$ cat src/rtl/microondas_controle_pkg.sv
// Shared definitions for the microwave controller: state encodings and BCD
// limits used by the FSM and the program entry register.
package microondas_defs;

  typedef enum logic [2:0] {
    ST_IDLE  = 3'd0,
    ST_ENTRY = 3'd1,
    ST_COOK  = 3'd2,
    ST_PAUSE = 3'd3,
    ST_DONE  = 3'd4
  } state_e;

  localparam logic [3:0] BCD_MAX      = 4'd9;
  localparam logic [3:0] SEC_TENS_MAX = 4'd5;

endpackage

$ cat src/rtl/microondas_controle_entry_reg.sv
// 3-digit BCD program register (M, S-tens, S-units).
// Ports:
//   clk, rst_n            clock / async active-low reset
//   clr_i                 clear all digits to 0 (wins over shift)
//   shift_i, digit_i      shift left, new digit enters the units position
//   min_o, dec_o, uni_o   held digits
//   valid_o               seconds-tens digit within 0..5
//   nonzero_o             program is not 0:00
module microondas_entry_reg
  import microondas_defs::*;
(
  input  logic       clk,
  input  logic       rst_n,
  input  logic       clr_i,
  input  logic       shift_i,
  input  logic [3:0] digit_i,
  output logic [3:0] min_o,
  output logic [3:0] dec_o,
  output logic [3:0] uni_o,
  output logic       valid_o,
  output logic       nonzero_o
);

  logic [3:0] min_q, dec_q, uni_q;

  always_ff @(posedge clk or negedge rst_n) begin
    if (!rst_n) begin
      min_q <= '0;
      dec_q <= '0;
      uni_q <= '0;
    end else if (clr_i) begin
      min_q <= '0;
      dec_q <= '0;
      uni_q <= '0;
    end else if (shift_i) begin
      // oldest minutes digit falls off the left
      min_q <= dec_q;
      dec_q <= uni_q;
      uni_q <= digit_i;
    end
  end

  assign min_o     = min_q;
  assign dec_o     = dec_q;
  assign uni_o     = uni_q;
  assign valid_o   = (dec_q <= SEC_TENS_MAX);
  assign nonzero_o = |{min_q, dec_q, uni_q};

endmodule

$ cat src/rtl/microondas_controle.sv
// Microwave sequencer: keypad program entry, timer load / count gating,
// magnetron drive, door interlock, pause/resume/cancel and end-of-cook beep.
// Ports:
//   clock, Cn                       clock / async active-low reset
//   tick_1hz                        1 Hz one-cycle pulse
//   key_valid, key_code             debounced keypad digit
//   start_p, stop_p                 panel start/resume and pause/cancel pulses
//   door_open                       door level, 1 = open
//   timer_zero                      timer chain at 00:00
//   prog_min/sec_dec/sec_uni        programmed digits to timer load input
//   load_en                         timer load pulse
//   count_en                        timer decrement enable (combinational)
//   magnetron, beep, entry_err      registered panel outputs
//   state_o                         current state encoding
module microondas_controle
  import microondas_defs::*;
#(
  parameter int BEEP_TICKS = 3
) (
  input  logic       clock,
  input  logic       Cn,
  input  logic       tick_1hz,
  input  logic       key_valid,
  input  logic [3:0] key_code,
  input  logic       start_p,
  input  logic       stop_p,
  input  logic       door_open,
  input  logic       timer_zero,
  output logic [3:0] prog_min,
  output logic [3:0] prog_sec_dec,
  output logic [3:0] prog_sec_uni,
  output logic       load_en,
  output logic       count_en,
  output logic       magnetron,
  output logic       beep,
  output logic       entry_err,
  output logic [2:0] state_o
);

  state_e     state_q, state_d;
  logic [3:0] cnt_q, cnt_d;
  logic       load_q, load_d;
  logic       err_q, err_d;
  logic       settle_q;
  logic       mag_q, beep_q;
  logic       clr, shift;
  logic       prog_valid, prog_nonzero;
  logic       key_ok, zero_blind;

  microondas_entry_reg u_entry (
    .clk      (clock),
    .rst_n    (Cn),
    .clr_i    (clr),
    .shift_i  (shift),
    .digit_i  (key_code),
    .min_o    (prog_min),
    .dec_o    (prog_sec_dec),
    .uni_o    (prog_sec_uni),
    .valid_o  (prog_valid),
    .nonzero_o(prog_nonzero)
  );

  assign key_ok     = key_valid && (key_code <= BCD_MAX);
  // timer outputs are stale during the load cycle and the one after it
  assign zero_blind = load_q | settle_q;

  always_comb begin
    state_d = state_q;
    cnt_d   = cnt_q;
    load_d  = 1'b0;
    err_d   = 1'b0;
    clr     = 1'b0;
    shift   = 1'b0;
    unique case (state_q)
      ST_IDLE, ST_ENTRY: begin
        if (stop_p) begin
          clr     = 1'b1;
          state_d = ST_IDLE;
        end else if (start_p) begin
          // from IDLE an empty program makes start a no-op, not an error
          if (!door_open && (state_q == ST_ENTRY || prog_nonzero)) begin
            if (prog_valid && prog_nonzero) begin
              load_d  = 1'b1;
              state_d = ST_COOK;
            end else begin
              err_d = 1'b1;
            end
          end
        end else if (key_ok) begin
          shift   = 1'b1;
          state_d = ST_ENTRY;
        end
      end
      ST_COOK: begin
        if (door_open || stop_p)         state_d = ST_PAUSE;
        else if (timer_zero && !zero_blind) state_d = ST_DONE;
      end
      ST_PAUSE: begin
        if (stop_p) begin
          clr     = 1'b1;
          state_d = ST_IDLE;
        end else if (start_p && !door_open) begin
          state_d = ST_COOK;
        end
      end
      ST_DONE: begin
        if (door_open || stop_p || key_valid) begin
          state_d = ST_IDLE;
        end else if (tick_1hz) begin
          if (cnt_q == 4'(BEEP_TICKS - 1)) state_d = ST_IDLE;
          else                              cnt_d   = cnt_q + 4'd1;
        end
      end
      default: state_d = ST_IDLE;
    endcase
    if (state_d != ST_DONE) cnt_d = '0;
  end

  always_ff @(posedge clock or negedge Cn) begin
    if (!Cn) begin
      state_q  <= ST_IDLE;
      cnt_q    <= '0;
      load_q   <= 1'b0;
      settle_q <= 1'b0;
      err_q    <= 1'b0;
      mag_q    <= 1'b0;
      beep_q   <= 1'b0;
    end else begin
      state_q  <= state_d;
      cnt_q    <= cnt_d;
      load_q   <= load_d;
      settle_q <= load_q;
      err_q    <= err_d;
      mag_q    <= (state_d == ST_COOK);
      beep_q   <= (state_d == ST_DONE);
    end
  end

  // combinational so a tick arriving with the door opening is dropped
  assign count_en  = tick_1hz & (state_q == ST_COOK) & ~door_open;
  assign load_en   = load_q;
  assign entry_err = err_q;
  assign magnetron = mag_q;
  assign beep      = beep_q;
  assign state_o   = state_q;

endmodule

$ cat config.mk
export PLATFORM = asap7
export DESIGN_NAME = microondas_controle
export DESIGN_NICKNAME = d
export VERILOG_FILES = /design/src/rtl/microondas_controle_pkg.sv /design/src/rtl/microondas_controle_entry_reg.sv /design/src/rtl/microondas_controle.sv
export SDC_FILE = /design/constraint.sdc
export NUM_CORES = 1
export LEC_CHECK = 0
export BUFFER_PORTS_ARGS = -buffer_cell BUFx4_ASAP7_75t_R
export CAP_MARGIN = 10
export CORE_MARGIN = 1.5
export CORE_UTILIZATION = 58
export CORNER = TC
export CTS_CLUSTER_SIZE = 25
export DETAILED_ROUTE_END_ITERATION = 10
export PLACE_DENSITY = 0.85
export REMOVE_ABC_BUFFERS = 1
export SLEW_MARGIN = 20
export SYNTH_ARGS = -nofsm -noshare
export SYNTH_HDL_FRONTEND = slang
export SYNTH_SLANG_ARGS = --single-unit
export TNS_END_PERCENT = 5
$ cat constraint.sdc
# times in ps, capacitances in fF
create_clock -name clock -period 350 [get_ports clock]
set_input_delay 70 -clock clock [delete_from_list [all_inputs] [get_ports clock]]
set_output_delay 70 -clock clock [all_outputs]
set_load 0.5 [all_outputs]
# --- Yosys cells after proc, flatten, opt, wreduce, memory -nomap -nowiden ---
# Cells that the tools add are included.
totals:
  register_bits: 24
  input_bits: 12
  out_inout_bits: 20
classes:
  addsub: 1
  n_lt_le_gt_ge: 2
  n_eq_ne: 10
  mux: 40
  bitwise_logic: 4
  n_reduce_logical: 18
op_table:
  columns: ["op", "n"]
  rows:
  - ["$mux W4", 11]
  - ["$mux W3", 12]
  - ["$mux W1", 16]
  - ["$pmux W3 S4", 1]
  - ["$reduce_or A12 Y1", 1]
  - ["$eq A3 B2 Y1 const B", 3]
  - ["$eq A3 B3 Y1 const B", 2]
  - ["$reduce_bool A2 Y1", 3]
  - ["$logic_and A1 B1 Y1", 5]
  - ["$add A4 B1 Y4 const B", 1]
  - ["$eq A4 B2 Y1 const B", 1]
  - ["$le A4 B3 Y1 const B", 1]
  - ["$le A4 B4 Y1 const B", 1]
  - ["$ne A2 B1 Y1 const B", 2]
  - ["$reduce_and A4 Y1", 1]
  - ["$eq A3 B1 Y1 const B", 1]
  - ["$logic_not A3 Y1", 1]
  - ["$logic_or A1 B1 Y1", 3]
  - ["$ne A3 B3 Y1 const B", 1]
  - ["$reduce_or A3 Y1", 1]
  - ["$and A1 B1 Y1", 2]
  - ["$logic_not A1 Y1", 2]
  - ["$reduce_or A2 Y1", 1]
  - ["$not A1 Y1", 1]
  - ["$or A1 B1 Y1", 1]

# --- Depth between registers and ports, before layout ---
# Gate-level depths: netlist of the first run.
logic_depth:
  word_depth: 10
  depth_mapped: 6
  depth_no_buf: 4

# --- Modules after synthesis ---
# From an unflattened synthesis of the first run, not the netlist that was laid out.
unflattened:
  hier_cells: 147
  hier_area_um2: 19.931
modules_own_cells:
  columns: ["mod", "n_inst", "cells_each", "area_each_um2", "seq_area_each_um2"]
  rows:
  - ["microondas_controle", 1, 85, 11.022, 4.170]
  - ["microondas_entry_reg", 1, 62, 8.908, 4.549]

# --- Least setup slack after synthesis of the first run ---
# No wires, ideal clock.
synth_timing:
  kind: "input-to-reg"
  start: "input port key_code[2]"
  end: "register u_entry.min_q[1] (netlist: u_entry.min_o[1])"
  setup_time_ps: 27.4
  t_arrival_ps: 216.6
  setup_slack_ps: 105.9
  stages: 5
  path_buffers: 1
  cell_sequence: "OA21x2 -> OR3x1 -> OR3x1 -> BUFx6f -> OAI22x1"
synth_via:
  elab_chain_len: 7
synth_lines:
  columns: ["element", "line_no", "rtl"]
  rows:
  - ["start: declaration", "microondas_controle.sv:24", "input logic [3:0] key_code,"]
  - ["$le A4 B4 Y1", "microondas_controle.sv:63", "assign key_ok = key_valid && (key_code <= BCD_MAX);"]
  - ["$logic_and A1 B1 Y1", "microondas_controle.sv:63", null]
  - ["$mux W1", "microondas_controle.sv:89", "end else if (key_ok) begin"]
  - ["$mux W1", "microondas_controle.sv:79", "end else if (start_p) begin"]
  - ["$mux W1", "microondas_controle.sv:76", "if (stop_p) begin"]
  - ["$mux W1", "microondas_controle.sv:74", "unique case (state_q)"]
  - ["$reduce_bool A2 Y1 (no line)", null, null]
  - ["end signal: assignment", "microondas_controle_entry_reg.sv:37", "min_q <= dec_q;"]
  - ["end: declaration", "microondas_controle_entry_reg.sv:24", "logic [3:0] min_q, dec_q, uni_q;"]
# No other way between the ends.
# A chain may end at the register's enable or synchronous reset.

# --- Worst setup path after layout of the first run ---
layout_timing:
  start: "register state_q[1] (netlist: state_o[1])"
  end: "output port count_en"
layout_via:
  elab_chain_len: 3
layout_lines:
  columns: ["element", "line_no", "rtl"]
  rows:
  - ["start: declaration", "microondas_controle.sv:40", "state_e state_q, state_d;"]
  - ["start signal: assignment", "microondas_controle.sv:129", "state_q <= state_d;"]
  - ["$eq A3 B2 Y1", "microondas_controle.sv:140", "assign count_en = tick_1hz & (state_q == ST_COOK) & ~door_open;"]
  - ["$and A1 B1 Y1 (2 in a row)", "microondas_controle.sv:140", null]
  - ["end: declaration", "microondas_controle.sv:33", "output logic count_en,"]
# No other way between the ends.

==> results.py, run 1 <==
metrics = {
    "status": {
        "outcome": "finished, final reports clean",
    },
    "clock_network": {
        "clk_pin_slew_ps": 40,
        "clk-insertion-delay-late_ps": 49,
        "cts_max_level": 1,
        "clockRootBuffer": "BUFx2",
        "numCtsBuffers": 3,
        "postCtsResizedCells": 0,
        "numClockSinks": 23,
        "postCtsSetupRepairBufs": 0,
        "clockBufferDepth": 2,
        "cts-hold-fix-buffers": 0,
        "cts_tree": "done",
    },
    "routing": {
        "post_drt_wl_per_cell_um": 1.714,
        "wl_m2_um": 106,
        "wl_um": 377,
        "drt_iter0_drc": 37,
        "drt-pass1-iter-count": 4,
        "postRouteAntennaNets": 0,
        "drc_errors": 0,
        "vias": 1426,
        "route.m3.wl_um": 200,
        "via_per_inst": 6.482,
        "routed-wl-m4_um": 49,
    },
    "final_layout": {
        "syn_to_final_growth_pct": 28.09,
        "antenna-diode-count": 0,
        "drive_above_1_share": 0.2889,
        "final_area_um2": 23.40,
        "layout.nets": 193,
        "fillers": 164,
        "final_cells": 220,
    },
    "power": {
        "peakVddDrop_uv": 4758,
        "p_per_area_nw_per_um2": 7599,
        "p_total_uw": 177.8,
        "p_leak_nw": 17.63,
    },
    "timing": {
        "setup_tns_ps": 0,
        "setup_viol": 0,
        "rsz0062_at_grt": "false",
        "layout_min_cycle_time_ps": 306.5,
        "max-slew-margin-rel": 0.5840,
        "fmax_mhz": 3263,
        "period_share": 0.8757,
        "max_slew.worst_pin.slew_ps": 133.1,
        "hold_viol": 0,
        "layout_setup_ws_ps": 43.51,
        "finClkSkew_ps": 5.388,
        "finalMaxSlewViolations": 0,
    },
    "synthesis": {
        "syn_area_per_cell_um2": 0.1427,
        "async_reset_ff_frac": 1.000,
        "ys_seq_elements": 23,
        "synth_top_cell_area_share": 0.4773,
        "synth_cells": 128,
        "yosysMostFrequentCell": "INVx1",
        "yosysUniqueCellTypes": 27,
        "synthTopCellsByArea": "DFFASRHQNx1 (48%), OAI22x1 (10%), INVx1 (7.2%)",
        "yosys-top-cells-count": "INVx1 (30), DFFASRHQNx1 (23), OAI22x1 (13)",
        "synth_top_area_cell": "DFFASRHQNx1",
        "synth_ff_type": "DFFASRHQNx1",
        "yosys_warnings": 1,
        "ys_seq_area_frac": 0.4773,
        "syn_area_um2": 18.27,
    },
    "floorplanning": {
        "die_y_um": 8.612,
        "ios": 32,
        "core_um2": 30.03,
        "die_area_um2": 74.17,
        "std_cell_rows": 20,
        "start_util": 0.6083,
        "dieWidth_um": 8.612,
    },
    "worst_setup_path": {
        "r2r_end": "cnt_q[3]",
        "path_cells": "INVx2, AND2x2, AND4x1, BUFx4",
        "start_kind": "register",
        "reg2reg_from": "state_o[2]",
        "r2r_setup_slack_ps": 95,
        "cpLargestDelayFamily": "flip-flops",
        "critical_path_class": "register to primary output",
        "crit_arrival_ps": 236,
        "worst-path-max-fanout": 5,
        "endpoint_kind": "primary output",
        "cpPeakStageDelay_ps": 83,
        "cp.required_ps": 280,
        "crit_buf_inv": 2,
        "cpMaxStageDelayCell": "DFFASRHQNx1",
        "rr_worst_depth": 4,
    },
    "global_route": {
        "grtUsageTotal": 0.06269,
        "grt_max_degree": 24,
        "grtUsagem2": 0.1221,
        "grt-busiest-layer": "M3",
        "grt_util_m4": 0.02488,
        "grt_pass1_vias": 1279,
        "grt_pass1_wl_um": 615,
        "globalRoutem3Util": 0.1339,
        "gr-total-overflow": 0,
    },
    "placement": {
        "io_buffers": 31,
        "dpl.cell_count": 216,
        "dp_hpwl_um": 304.5,
        "dpl-instance-area_um2": 22.98,
        "place_ws_ps": 81.56,
        "gp_congestion": 0.4996,
    },
    "worst_hold_path": {
        "min_path_type": "input pin to async pin",
    },
    "flow_run": {
        "max_cap_violations": 0,
    },
}
[flip-flops by register name, summed over array words and instances (netlist names)]
name           count
load_en            1
settle_q           1
magnetron          1
state_o            3
entry_err          1
cnt_q              4
u_entry.uni_o      4
u_entry.dec_o      4
u_entry.min_o      4
[worst max-delay path by stage]
stage | from | to | slack (ps) | cells past startpoint
after floorplan | key_code[2] | u_entry.dec_o[0] | 92 | 4
after global placement | key_code[1] | u_entry.dec_o[2] | 84 | 6
after detailed placement | key_code[1] | u_entry.dec_o[2] | 82 | 6
after CTS | state_o[1] | count_en | 43 | 4
after global routing | state_o[1] | count_en | 34 | 4
final | state_o[1] | count_en | 44 | 4
[per-layer routing]
layer  up-vias  share of wire
M7           -              0
M6           0              0
M5           0          0.053
M4          24           0.13
M3         132           0.53
M2         750           0.28
M1         520              -
[placed cells by master, fill, tap and decap left out]
cell type	Yosys	routed
BUFx3	1	1
OR4x1	3	3
AOI211x1	2	2
OA211x2	2	2
AND4x1	8	8
AO32x1	1	1
AND5x2	1	1
INVx2	3	3
AO21x1	5	5
AND3x1	2	2
NOR2x1	3	3
OA33x2	1	1
INVx1	30	30
AND5x1	1	1
OR3x1	7	7
BUFx10	0	1
OR2x2	1	1
AND3x2	1	1
OR5x1	2	2
BUFx2	2	3
NAND2x1	3	3
OA21x2	4	4
DFFASRHQNx1	23	23
BUFx4	0	31
TIEHIx1	1	23
OAI21x1	2	2
AND2x2	3	3
OAI22x1	13	13
[cell families after synthesis]
group | after synthesis | share of synthesized area
DFF | 23 | 0.4773
and+or+nand+nor | 35 | 0.1931
AOI/OAI and AO/OA | 30 | 0.2091
other | 1 | 0.002394
buffers and inverters | 39 | 0.1181
[where the power goes]
| group | internal [mW] | leakage, nW | switching [mW] |
|---|---|---|---|
| clock | 0.0208 | 0.512 | 0.0230 |
| sequential | 0.0557 | 3.29 | 0.0108 |
| combinational | 0.0322 | 13.8 | 0.0353 |
| total | 0.109 | 17.6 | 0.0691 |
[cell type report]
cell class	instances	area, um2	area share
clock buffer	4	0.4228	0.01807
inverter	33	1.487	0.06355
multi-input combinational	65	7.348	0.3140
sequential	23	8.719	0.3726
tap	40	1.166	0.04984
tie	23	1.006	0.04299
timing repair buffer	32	3.251	0.1389
[stage by stage]
stage	util	hold WS (ps)
2_1_floorplan	-	48.84
3_3_place_gp	0.7650	58.20
3_5_place_dp	0.7650	60.31
4_1_cts	0.7791	22.67
5_1_grt	0.7791	21.07
6_report	0.7791	21.73
Note: power is estimated with default switching activity, not from simulation.
==> run 2, diff against run 1 <==
--- a/config.mk
+++ b/config.mk
@@ -7,7 +7,7 @@
 export LEC_CHECK = 0
 export BUFFER_PORTS_ARGS = -buffer_cell BUFx4_ASAP7_75t_R
 export CAP_MARGIN = 10
-export CORE_MARGIN = 1.5
+export CORE_MARGIN = 1
 export CORE_UTILIZATION = 58
 export CORNER = TC
 export CTS_CLUSTER_SIZE = 25
==> run 2 against run 1 <==
Net effect:
- maximum frequency decreased by 1.7%
- final area is 0.56% lower
- combinational power fell by 0.7%
- sequential share of layout area increased by 0.21 points
- critical path depth is the same
- die area decreased by 22%
- sequential power about the same
- clock skew shrank 1.2 ps
- total power fell by 5.1%
- hold slack got worse by 0.26 ps
- first-iteration DRC count fell by 24%
- largest cell class unchanged
==> results.py, run 2 (synthesized netlist as in run 1, its figures left out) <==
metrics = {
    "status": {
        "outcome": "finished, final reports clean",
    },
    "worst_setup_path": {
        "path_cells": "INVx2, AND2x2, AND4x1, BUFx4",
        "reg2reg_from": "state_o[2]",
        "endpoint_kind": "primary output",
        "cpPeakStageDelay_ps": 84,
        "crit_arrival_ps": 242,
        "cp.required_ps": 280,
        "crit_cells": 4,
        "start_kind": "register",
        "critical_path_class": "register to primary output",
        "rr_worst_depth": 4,
        "r2r_setup_slack_ps": 96,
        "crit_buf_inv": 2,
        "cpLargestDelayFamily": "flip-flops",
        "r2r_end": "cnt_q[3]",
        "cpMaxStageDelayCell": "DFFASRHQNx1",
        "worst-path-max-fanout": 5,
    },
    "timing": {
        "max-slew-margin-rel": 0.5744,
        "layout_min_cycle_time_ps": 311.9,
        "rsz0062_at_grt": "false",
        "finalMaxSlewViolations": 0,
        "setup_tns_ps": 0,
        "max_slew.worst_pin.slew_ps": 136.2,
        "layout_setup_ws_ps": 38.12,
        "hold_viol": 0,
        "whs_ps": 21.47,
        "fmax_mhz": 3206,
        "setup_viol": 0,
        "finClkSkew_ps": 4.150,
        "period_share": 0.8911,
    },
    "power": {
        "p_int_uw": 99.54,
        "p_sw_frac": 0.4098,
        "p_leak_nw": 17.39,
        "p_per_area_nw_per_um2": 7250,
        "switchingPower_uw": 69.14,
        "power_frac_comb": 0.397,
        "peakVddDrop_uv": 5234,
        "clockPowerShare": 0.210,
        "sequentialPowerShare": 0.393,
    },
    "routing": {
        "wl_m2_um": 115,
        "routed-wl-m4_um": 43,
        "drc_errors": 0,
        "post_drt_wl_per_cell_um": 1.641,
        "route.m3.wl_um": 185,
        "postRouteAntennaNets": 0,
        "vias": 1413,
        "wl_um": 361,
        "drt-pass1-iter-count": 3,
        "drt_iter0_drc": 28,
        "via_per_inst": 6.423,
        "highest_layer": "M5",
    },
    "clock_network": {
        "clk_pin_slew_ps": 40,
        "numClockSinks": 23,
        "cts-hold-fix-buffers": 0,
        "clockBufferDepth": 2,
        "postCtsResizedCells": 0,
        "numCtsBuffers": 3,
        "postCtsSetupRepairBufs": 0,
        "cts_max_level": 1,
        "clockRootBuffer": "BUFx2",
        "clk-insertion-delay-late_ps": 49,
        "cts_tree": "done",
    },
    "global_route": {
        "grtUsageTotal": 0.07855,
        "gr-total-overflow": 0,
        "grt_max_degree": 24,
        "grt_pass1_wl_um": 592,
        "grt_pass1_vias": 1340,
    },
    "placement": {
        "dpl-instance-area_um2": 22.98,
        "dpl.cell_count": 216,
        "place_ws_ps": 80.73,
        "gp_congestion": 0.4949,
        "io_buffers": 31,
        "dp_hpwl_um": 284.7,
    },
    "flow_run": {
        "max_cap_violations": 0,
    },
    "final_layout": {
        "layout_commonest_cell": "BUFx4",
        "drive_above_1_share": 0.2889,
        "layout.nets": 193,
        "syn_to_final_growth_pct": 27.37,
        "antenna-diode-count": 0,
        "final_cells": 220,
        "mostFrequentLayoutCells": "BUFx4 (31), INVx1 (30), DFFASRHQNx1 (23), TIEHIx1 (23), OAI22x1 (13)",
        "final_area_um2": 23.27,
    },
    "floorplanning": {
        "ios": 32,
        "dieWidth_um": 7.612,
        "std_cell_rows": 20,
        "start_util": 0.6083,
        "die_y_um": 7.612,
        "core_um2": 30.03,
        "die_area_um2": 57.94,
    },
    "worst_hold_path": {
        "min_path_type": "input pin to async pin",
    },
}
==> run 2: power groups by stage <==
stage               clock (mW)  combinational, mW  sequential (mW)
finish                  0.0354             0.0670           0.0663
global route            0.0372             0.0697           0.0669
CTS                     0.0348             0.0667           0.0664
detailed placement           0             0.0665           0.0682
global placement             0             0.0655           0.0680
floorplan                    0             0.0440           0.0666
==> run 2: layout make-up <==
type / instances / area (um2)
flip-flops and latches: 23 / 8.719
fillers: 153 / 6.765
clock buffers: 4 / 0.2916
tie cells: 23 / 1.006
multi-input cells: 65 / 7.348
inverters: 33 / 1.487
repair buffers: 32 / 3.251
well taps: 40 / 1.166
==> run 2: how the worst max path moves through the flow <==
stage	end	from	slack [ps]
finish	count_en	state_o[1]	38
global route	count_en	state_o[1]	31
CTS	count_en	state_o[1]	39
detailed placement	u_entry.min_o[0]	key_code[1]	81
global placement	u_entry.dec_o[3]	key_code[1]	84
floorplan	u_entry.dec_o[0]	key_code[2]	92
==> run 2: per-stage QoR <==
stage	power, mW	utilization
final	0.1687	0.7748
after global routing	0.1738	0.7748
after CTS	0.1678	0.7748
after detailed placement	0.1347	0.7650
after global placement	0.1336	0.7650
after floorplan	0.1106	-
==> run 2: per-layer routing <==
layer,track usage,up-vias
M3,0.1672,118
M4,0.02544,24
M1,-,520
M2,0.1626,751
M5,0.02958,0
M6,0,0
M7,0,-
